$ cat src/rtl/controller_mc2.sv
// Multi-cycle control FSM for the 16-bit CISC datapath: memory ready handshake with
// wait-state timeout, HALT, and a FAULT trap that resume clears.
//
// state         | meaning
// S_FETCH       | read instruction from memory at PC, wait for mem_ready
// S_DECODE      | pick the execution path from the decoder class flags
// S_ARITH_READ1 | rs1 -> TR1
// S_ARITH_READ2 | rs2 -> TR2
// S_ARITH_EXEC  | ALU result -> rd, update flags
// S_IMM_READ    | rd -> TR1
// S_IMM_EXEC    | ALU (immediate op) result -> rd, update flags
// S_LOAD_WAIT   | memory read into rd, wait for mem_ready
// S_STORE_WAIT  | rs2 written to memory, wait for mem_ready
// S_JUMP_EXEC   | load PC if the jump is taken
// S_HALT        | stopped until resume
// S_FAULT       | trapped (timeout or illegal instruction) until resume
module controller_mc2 #(
    parameter int RA_W    = 3,
    parameter int OP_W    = 5,
    parameter int TO_W    = 4,
    parameter int TIMEOUT = 15
) (
    input  logic            clk,
    input  logic            reset,
    input  logic [OP_W-1:0] opcode,
    input  logic [RA_W-1:0] rd,
    input  logic [RA_W-1:0] rs1,
    input  logic [RA_W-1:0] rs2,
    input  logic            is_arithmetic,
    input  logic            is_immediate,
    input  logic            is_load,
    input  logic            is_store,
    input  logic            is_jump_unconditional,
    input  logic            is_jump_conditional,
    input  logic            is_halt,
    input  logic            zero_flag,
    input  logic            carry_flag,
    input  logic            mem_ready,
    input  logic            resume,
    output logic            mem_req,
    output logic            mem_write,
    output logic            mem_addr_sel,
    output logic            PC_L,
    output logic            PC_I,
    output logic            IR_L,
    output logic [RA_W-1:0] rf_addr,
    output logic            R_L,
    output logic            R_E,
    output logic [2:0]      AL_S,
    output logic            TR1_L,
    output logic            TR2_L,
    output logic            flag_load,
    output logic [1:0]      data_bus_sel,
    output logic            halted,
    output logic            fault,
    output logic [1:0]      fault_code
);

    typedef enum logic [3:0] {
        S_FETCH, S_DECODE, S_ARITH_READ1, S_ARITH_READ2, S_ARITH_EXEC,
        S_IMM_READ, S_IMM_EXEC, S_LOAD_WAIT, S_STORE_WAIT, S_JUMP_EXEC,
        S_HALT, S_FAULT
    } state_t;

    localparam logic [OP_W-1:0] OP_SUB  = OP_W'(5'b01001);
    localparam logic [OP_W-1:0] OP_IMM0 = OP_W'(5'b01100);
    localparam logic [OP_W-1:0] OP_IMM1 = OP_W'(5'b01101);
    localparam logic [OP_W-1:0] OP_IMM2 = OP_W'(5'b01110);
    localparam logic [OP_W-1:0] OP_IMM3 = OP_W'(5'b01111);
    localparam logic [OP_W-1:0] OP_JNC  = OP_W'(5'b10100);
    localparam logic [OP_W-1:0] OP_JZ   = OP_W'(5'b10101);
    localparam logic [OP_W-1:0] OP_JNZ  = OP_W'(5'b10110);
    localparam logic [OP_W-1:0] OP_JC   = OP_W'(5'b10111);

    localparam logic [TO_W-1:0] TO_VAL = TO_W'(TIMEOUT);
    localparam logic            TO_EN  = (TIMEOUT != 0);

    state_t          r_state;
    logic [TO_W-1:0] r_wait_cnt;
    logic            r_halted;
    logic            r_fault;
    logic [1:0]      r_fault_code;
    logic            w_timeout;

    // mem_ready in the timeout cycle takes precedence over the fault
    assign w_timeout = TO_EN && (r_wait_cnt == TO_VAL) && !mem_ready;

    always_ff @(posedge clk or negedge reset) begin
        if (!reset) begin
            r_state      <= S_FETCH;
            r_wait_cnt   <= '0;
            r_halted     <= 1'b0;
            r_fault      <= 1'b0;
            r_fault_code <= 2'b00;
        end else begin
            r_wait_cnt <= '0;
            case (r_state)
                S_FETCH, S_LOAD_WAIT, S_STORE_WAIT: begin
                    if (mem_ready) begin
                        r_state <= (r_state == S_FETCH) ? S_DECODE : S_FETCH;
                    end else if (w_timeout) begin
                        r_state      <= S_FAULT;
                        r_fault      <= 1'b1;
                        r_fault_code <= 2'b01;
                    end else begin
                        r_wait_cnt <= (r_wait_cnt == '1) ? r_wait_cnt : r_wait_cnt + TO_W'(1);
                    end
                end
                S_DECODE: begin
                    if (is_arithmetic)                                   r_state <= S_ARITH_READ1;
                    else if (is_immediate)                               r_state <= S_IMM_READ;
                    else if (is_load)                                    r_state <= S_LOAD_WAIT;
                    else if (is_store)                                   r_state <= S_STORE_WAIT;
                    else if (is_jump_unconditional || is_jump_conditional) r_state <= S_JUMP_EXEC;
                    else if (is_halt) begin
                        r_state  <= S_HALT;
                        r_halted <= 1'b1;
                    end else begin
                        r_state      <= S_FAULT;
                        r_fault      <= 1'b1;
                        r_fault_code <= 2'b10;
                    end
                end
                S_ARITH_READ1: r_state <= S_ARITH_READ2;
                S_ARITH_READ2: r_state <= S_ARITH_EXEC;
                S_IMM_READ:    r_state <= S_IMM_EXEC;
                S_ARITH_EXEC, S_IMM_EXEC, S_JUMP_EXEC: r_state <= S_FETCH;
                S_HALT: begin
                    if (resume) begin
                        r_state  <= S_FETCH;
                        r_halted <= 1'b0;
                    end
                end
                S_FAULT: begin
                    if (resume) begin
                        r_state      <= S_FETCH;
                        r_fault      <= 1'b0;
                        r_fault_code <= 2'b00;
                    end
                end
                default: r_state <= S_FETCH;
            endcase
        end
    end

    assign halted     = r_halted;
    assign fault      = r_fault;
    assign fault_code = r_fault_code;

    // Strobes are qualified by reset so an access aborted by reset never completes
    always_comb begin
        mem_req      = 1'b0;
        mem_write    = 1'b0;
        mem_addr_sel = 1'b0;
        PC_L         = 1'b0;
        PC_I         = 1'b0;
        IR_L         = 1'b0;
        rf_addr      = '0;
        R_L          = 1'b0;
        R_E          = 1'b0;
        AL_S         = 3'b000;
        TR1_L        = 1'b0;
        TR2_L        = 1'b0;
        flag_load    = 1'b0;
        data_bus_sel = 2'b00;
        if (reset) begin
            case (r_state)
                S_FETCH: begin
                    mem_req      = 1'b1;
                    data_bus_sel = 2'b01;
                    IR_L         = mem_ready;
                    PC_I         = mem_ready;
                end
                S_ARITH_READ1, S_IMM_READ: begin
                    rf_addr      = (r_state == S_IMM_READ) ? rd : rs1;
                    R_E          = 1'b1;
                    TR1_L        = 1'b1;
                    data_bus_sel = 2'b10;
                end
                S_ARITH_READ2: begin
                    rf_addr      = rs2;
                    R_E          = 1'b1;
                    TR2_L        = 1'b1;
                    data_bus_sel = 2'b10;
                end
                S_ARITH_EXEC: begin
                    AL_S      = (opcode == OP_SUB) ? 3'b001 : 3'b000;
                    rf_addr   = rd;
                    R_L       = 1'b1;
                    flag_load = 1'b1;
                end
                S_IMM_EXEC: begin
                    case (opcode)
                        OP_IMM0: AL_S = 3'b010;
                        OP_IMM1: AL_S = 3'b011;
                        OP_IMM2: AL_S = 3'b100;
                        OP_IMM3: AL_S = 3'b101;
                        default: AL_S = 3'b010;
                    endcase
                    rf_addr   = rd;
                    R_L       = 1'b1;
                    flag_load = 1'b1;
                end
                S_LOAD_WAIT: begin
                    mem_req      = 1'b1;
                    mem_addr_sel = 1'b1;
                    rf_addr      = rd;
                    data_bus_sel = 2'b01;
                    R_L          = mem_ready;
                end
                S_STORE_WAIT: begin
                    mem_req      = 1'b1;
                    mem_write    = 1'b1;
                    mem_addr_sel = 1'b1;
                    rf_addr      = rs2;
                    R_E          = 1'b1;
                    data_bus_sel = 2'b10;
                end
                S_JUMP_EXEC: begin
                    if (is_jump_unconditional) begin
                        PC_L = 1'b1;
                    end else if (is_jump_conditional) begin
                        case (opcode)
                            OP_JZ:   PC_L = zero_flag;
                            OP_JNZ:  PC_L = !zero_flag;
                            OP_JC:   PC_L = carry_flag;
                            OP_JNC:  PC_L = !carry_flag;
                            default: PC_L = 1'b0;
                        endcase
                    end
                end
                default: ;
            endcase
        end
    end

endmodule

$ cat config.mk
export PLATFORM = ihp-sg13g2
export DESIGN_NAME = controller_mc2
export DESIGN_NICKNAME = d
export VERILOG_FILES = /design/src/rtl/controller_mc2.sv
export SDC_FILE = /design/constraint.sdc
export NUM_CORES = 1
export LEC_CHECK = 0
export ABC_AREA = 1
export BUFFER_PORTS_ARGS = -buffer_cell sg13g2_buf_2
export CAP_MARGIN = 20
export CORE_AREA = 18 18 81 84
export CTS_CLUSTER_SIZE = 4
export DETAILED_ROUTE_END_ITERATION = 6
export DIE_AREA = 0 0 99 102
export GPL_TIMING_DRIVEN = 0
export HOLD_SLACK_MARGIN = 0.05
export PLACE_DENSITY = 0.91
export SYNTH_ARGS = -nofsm -noshare
export SYNTH_HDL_FRONTEND = slang
export SYNTH_SLANG_ARGS = --single-unit
export TNS_END_PERCENT = 100
$ cat constraint.sdc
create_clock -name clk -period 1.3 [get_ports clk]
set_input_delay 0.13 -clock clk [delete_from_list [all_inputs] [get_ports clk]]
set_output_delay 0.13 -clock clk [all_outputs]
set_load 0.02 [all_outputs]
* Word level (Yosys, flattened, before mapping)
Index checks and enable logic that the tools add are counted.
** Word-level totals
- Input bits :: 27
- Logic and storage cells :: 134
- Register bits after elaboration :: 12
** Operators by class
- Reduce and logical (&&, ||, !) cells :: 20
- $add $sub $neg :: 1
- Mux-type cells :: 74
- Equal/unequal tests :: 34
** Operator list (number)
- $mux 4 :: 10
- $mux 1 :: 39
- $mux 2 :: 12
- $pmux 4 s6 :: 1
- $eq 4x4->1 const B :: 5
- $eq 5x4->1 const B :: 4
- $eq 5x5->1 const B :: 4
- $ne 2x2->1 const B :: 10
- $pmux 3 s3 :: 2
- $eq 4x3->1 const B :: 4
- $reduce_or 2->1 :: 6
- $reduce_and 10->1 :: 1
- $mux 3 :: 3
- $eq 4x2->1 const B :: 2
- $reduce_and 8->1 :: 1
- $pmux 2 s3 :: 1
- $pmux 3 s2 :: 1
- $reduce_or 3->1 :: 2
- $add 4x1->4 const B :: 1
- $eq 4x1->1 const B :: 1
- $logic_not 4->1 :: 1
- $ne 2x1->1 const B :: 2
- $ne 4x4->1 const B :: 1
- $pmux 1 s2 :: 2
- other kinds (11) :: 13

* Depth between registers and ports, before layout
Gate-level depths: netlist of the first run.
- Depth after elaboration :: 7
- Gate-level depth with buffers :: 9
- Gate-level depth less buffers :: 9

* Least setup slack after synthesis of the first run
No wires, ideal clock.
- Path type :: register -> output
- From :: reg r_state[0]
- To :: out data_bus_sel[1]
- Path slack :: 270 ps
- Required time :: 1170 ps
- Stages on the path, launching flop included :: 8
- Data arrival time :: 900 ps
- Cells stage by stage :: dfrbpq_1 -> inv_1 -> nor2_1 -> nand2_1 -> nand2_1 -> inv_1 -> a21oi_1 -> buf_1
** Between the ends
- Word-level cells in the longest chain between the ends :: 4
- Elaborated cells between the ends (all ways) :: 10
** RTL lines
- start: declaration :: line 78 : state_t r_state;
- start signal: assignment :: line 100 : r_state <= (r_state == S_FETCH) ? S_DECODE : S_FETCH;
- $eq 4x3->1, or another cell as far along :: line 167 : case (r_state)
- $reduce_or 4->1 (no source line) / $reduce_or 2->1 (equally long branches)
- $pmux 2 s2 * :: line 167
- $mux 2 * :: line 166 : if (reset) begin
- end: declaration :: line 53 : output logic [1:0] data_bus_sel,
Mark *: on every way between the ends. The rest lies on a longest branch, timed or not.

* Final worst setup path of the first run
- From :: reg r_state[0]
- To :: out rf_addr[2]
** Between the ends
- Word-level cells in the longest chain between the ends :: 4
- Elaborated cells between the ends (all ways) :: 13
** RTL lines
- $eq 4x3->1, or another cell as far along :: line 167
- $reduce_or 3->1 (no source line), or another cell as far along
- $pmux 3 s3 * :: line 167
- $mux 3 * :: line 166
- end: declaration :: line 46 : output logic [RA_W-1:0] rf_addr,
Marked as above.

==> out/metrics.yaml, run 1 <==
critical_path_class: "register to output pin"
fp.dieH_um: 102
finalCoreUtilization_pct: 62.6
initial_core_util_pct: 47.4
leakage_nw: 104
tap_cells: 0
min_path_cells: 4
h-tree-depth: 1
place_congestion: 0.575
post-route-period-util_pct: 93.7
layout_min_cycle_time_ns: 1.22
dr_wl_metal4_um: 269
antenna_cells: 0
final_common_cell: "buf_2"
cellPowerDensity_nw_per_um2: 752
status: "finished clean"
wirelength_um: 4760
ant_nets: 0
postCtsHoldBufs: 0
cp.required_ns: 1.17
antenna_found_initial: 0
grt_first_pass_wirelength_um: 7520
dr_wl_metal3_um: 2020
min_path_type: "input pin to register"
core_um2: 4010
die_width_um: 99
ys_seq_area_share_pct: 30.9
grt_overflow: 0
num_io_pins: 50
r2r_cells: 10
finalSetupTns_ns: 0
syn_nets: 201
drv_fanout: 0
skew_ns: 0.00218
first_iter_violations: 126
synth_seq_cells: 12
syn2layout_area_growth_pct: 32.1
layout-drive-gt1-share_pct: 33.3
cts_tree: "done"
wirelength_metal2_um: 2470
dp_hpwl_um: 3990
globalRouteTotalUtil_pct: 6.57
fin_ws_ns: 0.0825
cp-end-kind: "output pin"
synth_cells: 174
max_clock_freq_ghz: 0.821
viasPerCell: 5.29
grt_max_degree: 9
hold_viol: 0
yosys.area.top_type: "dfrbpq_1"
clk_path_buf_depth: 2
dp_slack_ns: 0.0826
syn_area_um2: 1900
place_inst: 227
num-nets-final: 272
first_pass_iters: 4
via_count: 1285
synth_top_area_share_pct: 30.9
drc_errors: 0
clk_pin_slew_ns: 0.07
r2r_slack_ns: 0.15
hp-start: "resume"
grt_setup_unrepaired: "yes"
vdd_ir_drop_max_mv: 6.42
r2r-start: "r_state[2]"
cp_max_fo: 6
die_area_um2: 10100
final-instance-count-excl-fill: 243
tightest_slew_ns: 0.230
yosys_most_used_dff: "dfrbpq_1"
hold_end: "halted"
r2r-end: "r_state[1]"
clk_latency_ns: 0.16
relSlewSlack_pct: 90.8
cts_root_buf: "buf_2"
post_drt_wl_per_cell_um: 19.6
avgSynthCellArea_um2: 10.9
cp-start-kind: "register"
yosys.cell_types.count: 21
grt_pass1_vias: 1246
slew_viol_final: 0
port_buffers: 49
final_cell_mix: "buf_2 (52), nand2_1 (37), inv_1 (24)"
yosysWarnings: 1
placementRows: 17
total_power_mw: 1.89
critPathArrivalTime_ns: 1.09
maxCapViolCount: 0
finalSetupViolCount: 0
cts_inserted_buffers: 3
synth.area.top_cells: "dfrbpq_1 (31%), nand2_1 (14%), nor2_1 (9.5%)"
cts.sinks: 12
## report_power, final
part / switching, mW / total [mW] / internal [mW]
Clock: 0.0706 / 0.117 / 0.0462
Combinational: 0.622 / 1.01 / 0.391
Sequential: 0.0771 / 0.759 / 0.681
## Yosys cell counts (all sizes together) (3+ instances only)
master  instances
nand3          13
nand2b          4
nor3            5
nor2           34
inv            28
nand2          44
dfrbpq         12
o21ai           3
nor2b           7
a21oi          15
## per-layer routing
| layer | share of wire, % | track usage, % | vias up |
|---|---|---|---|
| Metal5 | 0 | 0 | - |
| Metal4 | 5.7 | 0.141 | 0 |
| Metal3 | 42 | 9.77 | 46 |
| Metal2 | 52 | 17.1 | 545 |
| Metal1 | - | - | 694 |
## registers in the layout (all words and copies together) (netlist names)
register	flops
r_state	4
r_wait_cnt	4
fault_code	2
fault	1
halted	1
## stage by stage
step / area [um^2] / hold WS [ns]
floorplan: 1900 / 0.227
global placement: 2350 / 0.261
detailed placement: 2380 / 0.264
CTS: 2400 / 0.200
global route: 2510 / 0.195
finish: 2510 / 0.205
## logic make-up after synthesis
family	share of synthesized area, %
simple gates	50.0
flops	30.9
buf+inv	9.35
compound gates	9.73
## worst max-delay path by stage
stage          startpoint              end  slack, ns
2_1_floorplan  r_state[0]  data_bus_sel[1]       0.27
3_3_place_gp        reset              R_L        0.1
3_5_place_dp        reset              R_L       0.08
4_1_cts        r_state[2]              R_L      0.002
5_1_grt        r_state[2]  data_bus_sel[1]      -0.02
6_report       r_state[0]       rf_addr[2]       0.08
## worst max-delay path, cell delays in order (launching register included)
cell and delay (ns):
dfrbpq_2 0.23, buf_1 0.09, nor2_2 0.10, nand2_2 0.09, buf_1 0.10, nor2_1 0.09
o21ai_1 0.09, nand3_1 0.04, buf_2 0.10
## cell type report
type / count / area [um^2]
Fill cell: 241 / 1500
Sequential cell: 12 / 595
Clock buffer: 3 / 27.2
Multi-Input combinational cell: 132 / 1140
Inverter: 28 / 163
Buffer: 2 / 14.5
Timing Repair Buffer: 66 / 568
## timing repair
item	in CTS	in global routing
setup buffers	0	13
gates resized for setup	0	6
setup endpoints to repair	0	10
No activity file was read; power rests on OpenSTA's default activity.
==> run 2, diff against run 1 <==
Settings changed: PLACE_DENSITY 0.91 to 0.79.
==> run 2 against run 1 <==
Clock power hardly changed. Largest power group unchanged. First-iteration DRC count is 46% lower. Final cell count is 3.7% lower. Clock-buffer cell count stayed put. Total power is 2.7% lower. Maximum frequency is 2.1% higher.
==> out/metrics.yaml, run 2 (same netlist as run 1, synthesis figures left out) <==
grt_first_pass_wirelength_um: 7160  # -4.8%
cpPeakStageDelay_ns: 0.24  # about the same
die_area_um2: 10100  # unchanged
min_path_type: "input pin to asynchronous set/reset pin"
skew_ns: 0.00250  # +0.000316 ns
final_cell_mix: "buf_2 (53), nand2_1 (37), inv_1 (24), nor2_1 (24), a21oi_1 (15)"
port_buffers: 49  # unchanged
ant_nets: 0  # unchanged
status: "finished clean"
wirelength_um: 4540  # -4.5%
place_congestion: 0.591  # +2.6%
placementRows: 17  # unchanged
clk_latency_ns: 0.16  # about the same
leakage_nw: 103  # -0.63%
h-tree-depth: 1  # unchanged
dr_wl_metal3_um: 1990  # -1.3%
critPathArrivalTime_ns: 1.06  # -0.03 ns
r2r_cells: 7  # -3
critPathTopFamily: "simple AND/OR/NAND/NOR gates"
num_io_pins: 50  # unchanged
cp_num_cells: 8  # unchanged
intPower_mw: 1.09  # -2.5%
dp_slack_ns: -0.000787  # -0.0834 ns
relSlewSlack_pct: 91.2  # +0.36 points
grt_pass1_vias: 1175  # -5.7%
crit_chain: "buf_1 > nand2_2 > nor2_1 > nor2_1 > inv_1 > nand2_1 > a21oi_1 > buf_2"
swShare_pct: 40.7  # -0.10 points
cts_root_buf: "buf_2"
r2r-end: "fault_code[0]"
cp-end-kind: "output pin"
finalCoreUtilization_pct: 60.9  # -1.7 points
syn2layout_area_growth_pct: 28.4
drc_errors: 0  # unchanged
max_clock_freq_ghz: 0.838  # +2.1%
fp.dieH_um: 102  # unchanged
critical_path_class: "register to output pin"
seqPwrFrac_pct: 41.2  # +1.0 points
dr_wl_metal4_um: 115  # -57%
antenna_found_initial: 0  # unchanged
num-nets-final: 263  # -3.3%
finalSetupTns_ns: 0  # unchanged
grt_overflow: 0  # unchanged
wirelength_metal2_um: 2430  # -1.5%
via_count: 1184  # -7.9%
globalRouteTotalUtil_pct: 6.39  # -0.18 points
finalSetupViolCount: 0  # unchanged
first_iter_violations: 68  # -46%
dp_hpwl_um: 3820  # -4.1%
cts_inserted_buffers: 3  # unchanged
total_power_mw: 1.84  # -2.7%
post-route-period-util_pct: 91.7  # -1.9 points
cp_max_fo: 6  # unchanged
antenna_cells: 0  # unchanged
cts_tree: "done"
fin_ws_ns: 0.107  # +0.0247 ns
tap_cells: 0  # unchanged
slew_viol_final: 0  # unchanged
die_width_um: 99  # unchanged
cp_num_buf_inv: 3  # unchanged
r2r-start: "r_state[3]"
post_drt_wl_per_cell_um: 19.4  # -0.87%
viasPerCell: 5.06  # -4.3%
maxCapViolCount: 0  # unchanged
layout-drive-gt1-share_pct: 34.2  # +0.85 points
final_common_cell: "buf_2"
r2r_slack_ns: 0.15  # about the same
cp.required_ns: 1.17  # about the same
cellPowerDensity_nw_per_um2: 752  # about the same
hold_viol: 0  # unchanged
netSwitchingPower_uw: 747  # -2.9%
p_comb_share_pct: 52.6  # -1.0 points
first_pass_iters: 4  # unchanged
worst_path_most_repeated_cell: "nor2_1"
clk_path_buf_depth: 2  # unchanged
cts.sinks: 12  # unchanged
grt_max_degree: 9  # unchanged
p_clk_share_pct: 6.2  # about the same
initial_core_util_pct: 47.4  # unchanged
tightest_slew_ns: 0.221  # -0.00915 ns
layout_min_cycle_time_ns: 1.19  # -0.0247 ns
drv_fanout: 0  # unchanged
core_um2: 4010  # unchanged
crit_slowest_cell: "dfrbpq_2"
cp-start-kind: "register"
vdd_ir_drop_max_mv: 7.91  # +23%
clk_pin_slew_ns: 0.06  # about the same
run 2: metal layers:
layer / global-route usage [%] / up-vias / share of wire, %
Metal1: - / 673 / -
Metal2: 16.0 / 490 / 54
Metal3: 10.1 / 21 / 44
Metal4: 0 / 0 / 2.5
Metal5: 0 / - / 0
run 2: per-stage QoR:
step	cell area (um^2)	std cells	hold WS, ns
detailed placement	2370	226	0.264
CTS	2400	229	0.135
global route	2440	234	0.124
floorplan	1900	174	0.227
global placement	2350	223	0.263
finish	2440	234	0.143
run 2: area by class of cell:
type                       count  area (um^2)
multi-input combinational    132         1140
fill                         263         1570
timing repair buffer          57          504
inverter                      28          163
sequential                    12          593
clock buffer                   3         27.2
buffer                         2         14.5
run 2: power by group through the flow:
stage | Clock (mW) | Sequential [mW] | Combinational (mW)
floorplan | 0 | 0.774 | 0.610
global placement | 0 | 0.760 | 0.908
detailed placement | 0 | 0.761 | 0.931
CTS | 0.120 | 0.753 | 0.931
global route | 0.132 | 0.770 | 1.08
finish | 0.114 | 0.757 | 0.967
run 2: worst max path at each step:
stage	start	end	slack [ns]
2_1_floorplan	r_state[0]	data_bus_sel[1]	0.27
6_report	r_state[0]	rf_addr[0]	0.11
5_1_grt	r_state[0]	data_bus_sel[1]	-0.02
3_5_place_dp	reset	R_L	-0.0008
4_1_cts	r_state[0]	data_bus_sel[1]	0.01
3_3_place_gp	reset	R_L	0.09
run 2: repair_timing:
item	in CTS	in global routing
gates cloned	0	0
endpoints found under the setup margin	1	5
setup buffers	0	5
resized for setup	1	4
hold buffers	0	0
pin swaps	0	1
==> run 3, diff against run 2 <==
Settings changed: CTS_CLUSTER_SIZE 4 to 8, GPL_ROUTABILITY_DRIVEN from default to 1, PLACE_DENSITY 0.79 to 0.78.
==> run 3 against run 2 <==
Combinational power decreased by 1%. Die area did not move. Global-route usage shrank 0.27 points. Sequential share of layout area rose by 0.11 points. Final cell count down 0.43%. Clock-buffer cell count stayed put. Critical path type unchanged. Largest cell class unchanged. Largest power group unchanged. Highest routed layer unchanged.
==> out/metrics.yaml, run 3 (same netlist as run 1, synthesis figures left out) <==
status: "finished clean"
slew_viol_final: 0  # unchanged
maxCapViolCount: 0  # unchanged
placementRows: 17  # unchanged
clk_latency_ns: 0.16  # about the same
p_clk_share_pct: 6.3  # about the same
first_pass_iters: 4  # unchanged
tightest_slew_ns: 0.238  # +0.0170 ns
cellPowerDensity_nw_per_um2: 753  # about the same
drc_errors: 0  # unchanged
worstSetupEndpoint: "rf_addr[0]"
h-tree-depth: 1  # unchanged
relSlewSlack_pct: 90.5  # -0.68 points
syn2layout_area_growth_pct: 28.2
leakage_nw: 107  # +3.4%
skew_ns: 0.00262  # +0.000118 ns
cts_inserted_buffers: 3  # unchanged
netSwitchingPower_uw: 750  # +0.36%
critical_path_class: "register to output pin"
grt_first_pass_wirelength_um: 7030  # -1.7%
p_comb_share_pct: 52.2  # -0.4 points
drv_fanout: 0  # unchanged
die_width_um: 99  # unchanged
num_io_pins: 50  # unchanged
postCtsHoldBufs: 0  # unchanged
port_buffers: 49  # unchanged
cp_max_fo: 5  # -1
r2r_slack_ns: 0.20  # +0.05 ns
startpoint: "r_state[2]"
seqPwrFrac_pct: 41.5  # +0.3 points
core_um2: 4010  # unchanged
wirelength_um: 4440  # -2.2%
cp-end-kind: "output pin"
initial_core_util_pct: 47.4  # unchanged
cp.required_ns: 1.17  # about the same
r2r-start: "r_state[2]"
grt_setup_unrepaired: "no"
via_count: 1171  # -1.1%
swShare_pct: 40.9  # +0.20 points
post-route-period-util_pct: 91.0  # -0.76 points
first_iter_violations: 62  # -8.8%
critPathArrivalTime_ns: 1.05  # about the same
antenna_found_initial: 0  # unchanged
grt_max_degree: 9  # unchanged
final_cell_mix: "buf_2 (52), nand2_1 (37), inv_1 (24)"
place_congestion: 0.576  # -2.5%
num-nets-final: 262  # -0.38%
r2r-end: "fault_code[1]"
vdd_ir_drop_max_mv: 10.9  # +37%
fp.dieH_um: 102  # unchanged
min_path_type: "input pin to register"
layout_min_cycle_time_ns: 1.18  # -0.00984 ns
clk_pin_slew_ns: 0.06  # about the same
cts_tree: "done"
die_area_um2: 10100  # unchanged
finalSetupTns_ns: 0  # unchanged
intPower_mw: 1.09  # -0.45%
max_clock_freq_ghz: 0.845  # +0.83%
cp-start-kind: "register"
grt_overflow: 0  # unchanged
antenna_cells: 0  # unchanged
dp_hpwl_um: 3760  # -1.7%
viasPerCell: 5.03  # -0.67%
hold_viol: 0  # unchanged
ant_nets: 0  # unchanged
grt_pass1_vias: 1236  # +5.2%
finalSetupViolCount: 0  # unchanged
cts.sinks: 12  # unchanged
hold_slack_ns: 0.189  # +0.0462 ns
clk_path_buf_depth: 2  # unchanged
tap_cells: 0  # unchanged
r2r_cells: 8  # +1
layout-drive-gt1-share_pct: 34.8  # +0.58 points
globalRouteTotalUtil_pct: 6.12  # -0.27 points
post_drt_wl_per_cell_um: 19.0  # -1.8%
final_common_cell: "buf_2"
cts_root_buf: "buf_2"
run 3: cell types whose count changed in the layout (fill, tap and decap cells not counted):
| cell | before | now |
|---|---|---|
| dfrbpq_1 | 9 | 8 |
| nor2_2 | 10 | 11 |
| nor2_1 | 24 | 23 |
| dfrbpq_2 | 3 | 4 |
| buf_2 | 53 | 52 |
run 3: area by class of cell:
type                    instances  area (um^2)
fillers                       252         1570
multi-input cells             132         1140
flip-flops and latches         12          595
repair buffers                 56          495
inverters                      28          163
clock buffers                   3         27.2
plain buffers                   2         14.5
run 3: power groups by stage:
stage                     logic (mW)  clock network, mW  registers [mW]
after floorplan                0.610                  0           0.774
after global placement         0.908                  0           0.758
after detailed placement       0.928                  0           0.759
after CTS                      0.931              0.118           0.751
after global routing            1.07              0.130           0.775
final                          0.957              0.116           0.762
run 3: per-stage QoR:
stage	utilization (%)	area (um^2)	worst slack (ns)	power, mW	std cells
floorplan	-	1900	0.270	1.38	174
global placement	58.5	2350	0.0964	1.67	223
detailed placement	59.2	2380	0.105	1.69	227
CTS	59.9	2400	0.0455	1.80	230
global route	60.8	2440	0.000132	1.98	233
finish	60.8	2440	0.117	1.84	233
run 3: what timing repair did:
action / 4_1_cts / 5_1_grt
gates resized for setup: 0 / 6
setup buffers: 0 / 3
endpoints found under the setup margin: 0 / 7
run 3: routing by layer:
layer | vias up | track usage, % | wire length [um]
Metal5 | - | 0 | 0
Metal4 | 0 | 0.0940 | 61
Metal3 | 11 | 9.96 | 2000
Metal2 | 489 | 14.9 | 2370
Metal1 | 671 | - | -
run 3: worst min-delay path by stage:
| stage | cells after the start | endpoint | slack, ns | startpoint |
|---|---|---|---|---|
| after floorplan | 0 | fault | 0.23 | reset |
| after global placement | 1 | r_wait_cnt[0] | 0.26 | r_wait_cnt[0] |
| after detailed placement | 1 | r_wait_cnt[0] | 0.26 | r_wait_cnt[0] |
| after CTS | 4 | halted | 0.19 | resume |
| after global routing | 4 | halted | 0.21 | resume |
| final | 4 | halted | 0.19 | resume |
run 3: critical path, stage by stage (launching register included):
cell	delay, ns
dfrbpq_2	0.23
nor2_2	0.12
inv_2	0.07
nor2_1	0.10
nor2_1	0.08
inv_1	0.05
nand2_1	0.05
a21oi_1	0.08
buf_2	0.11
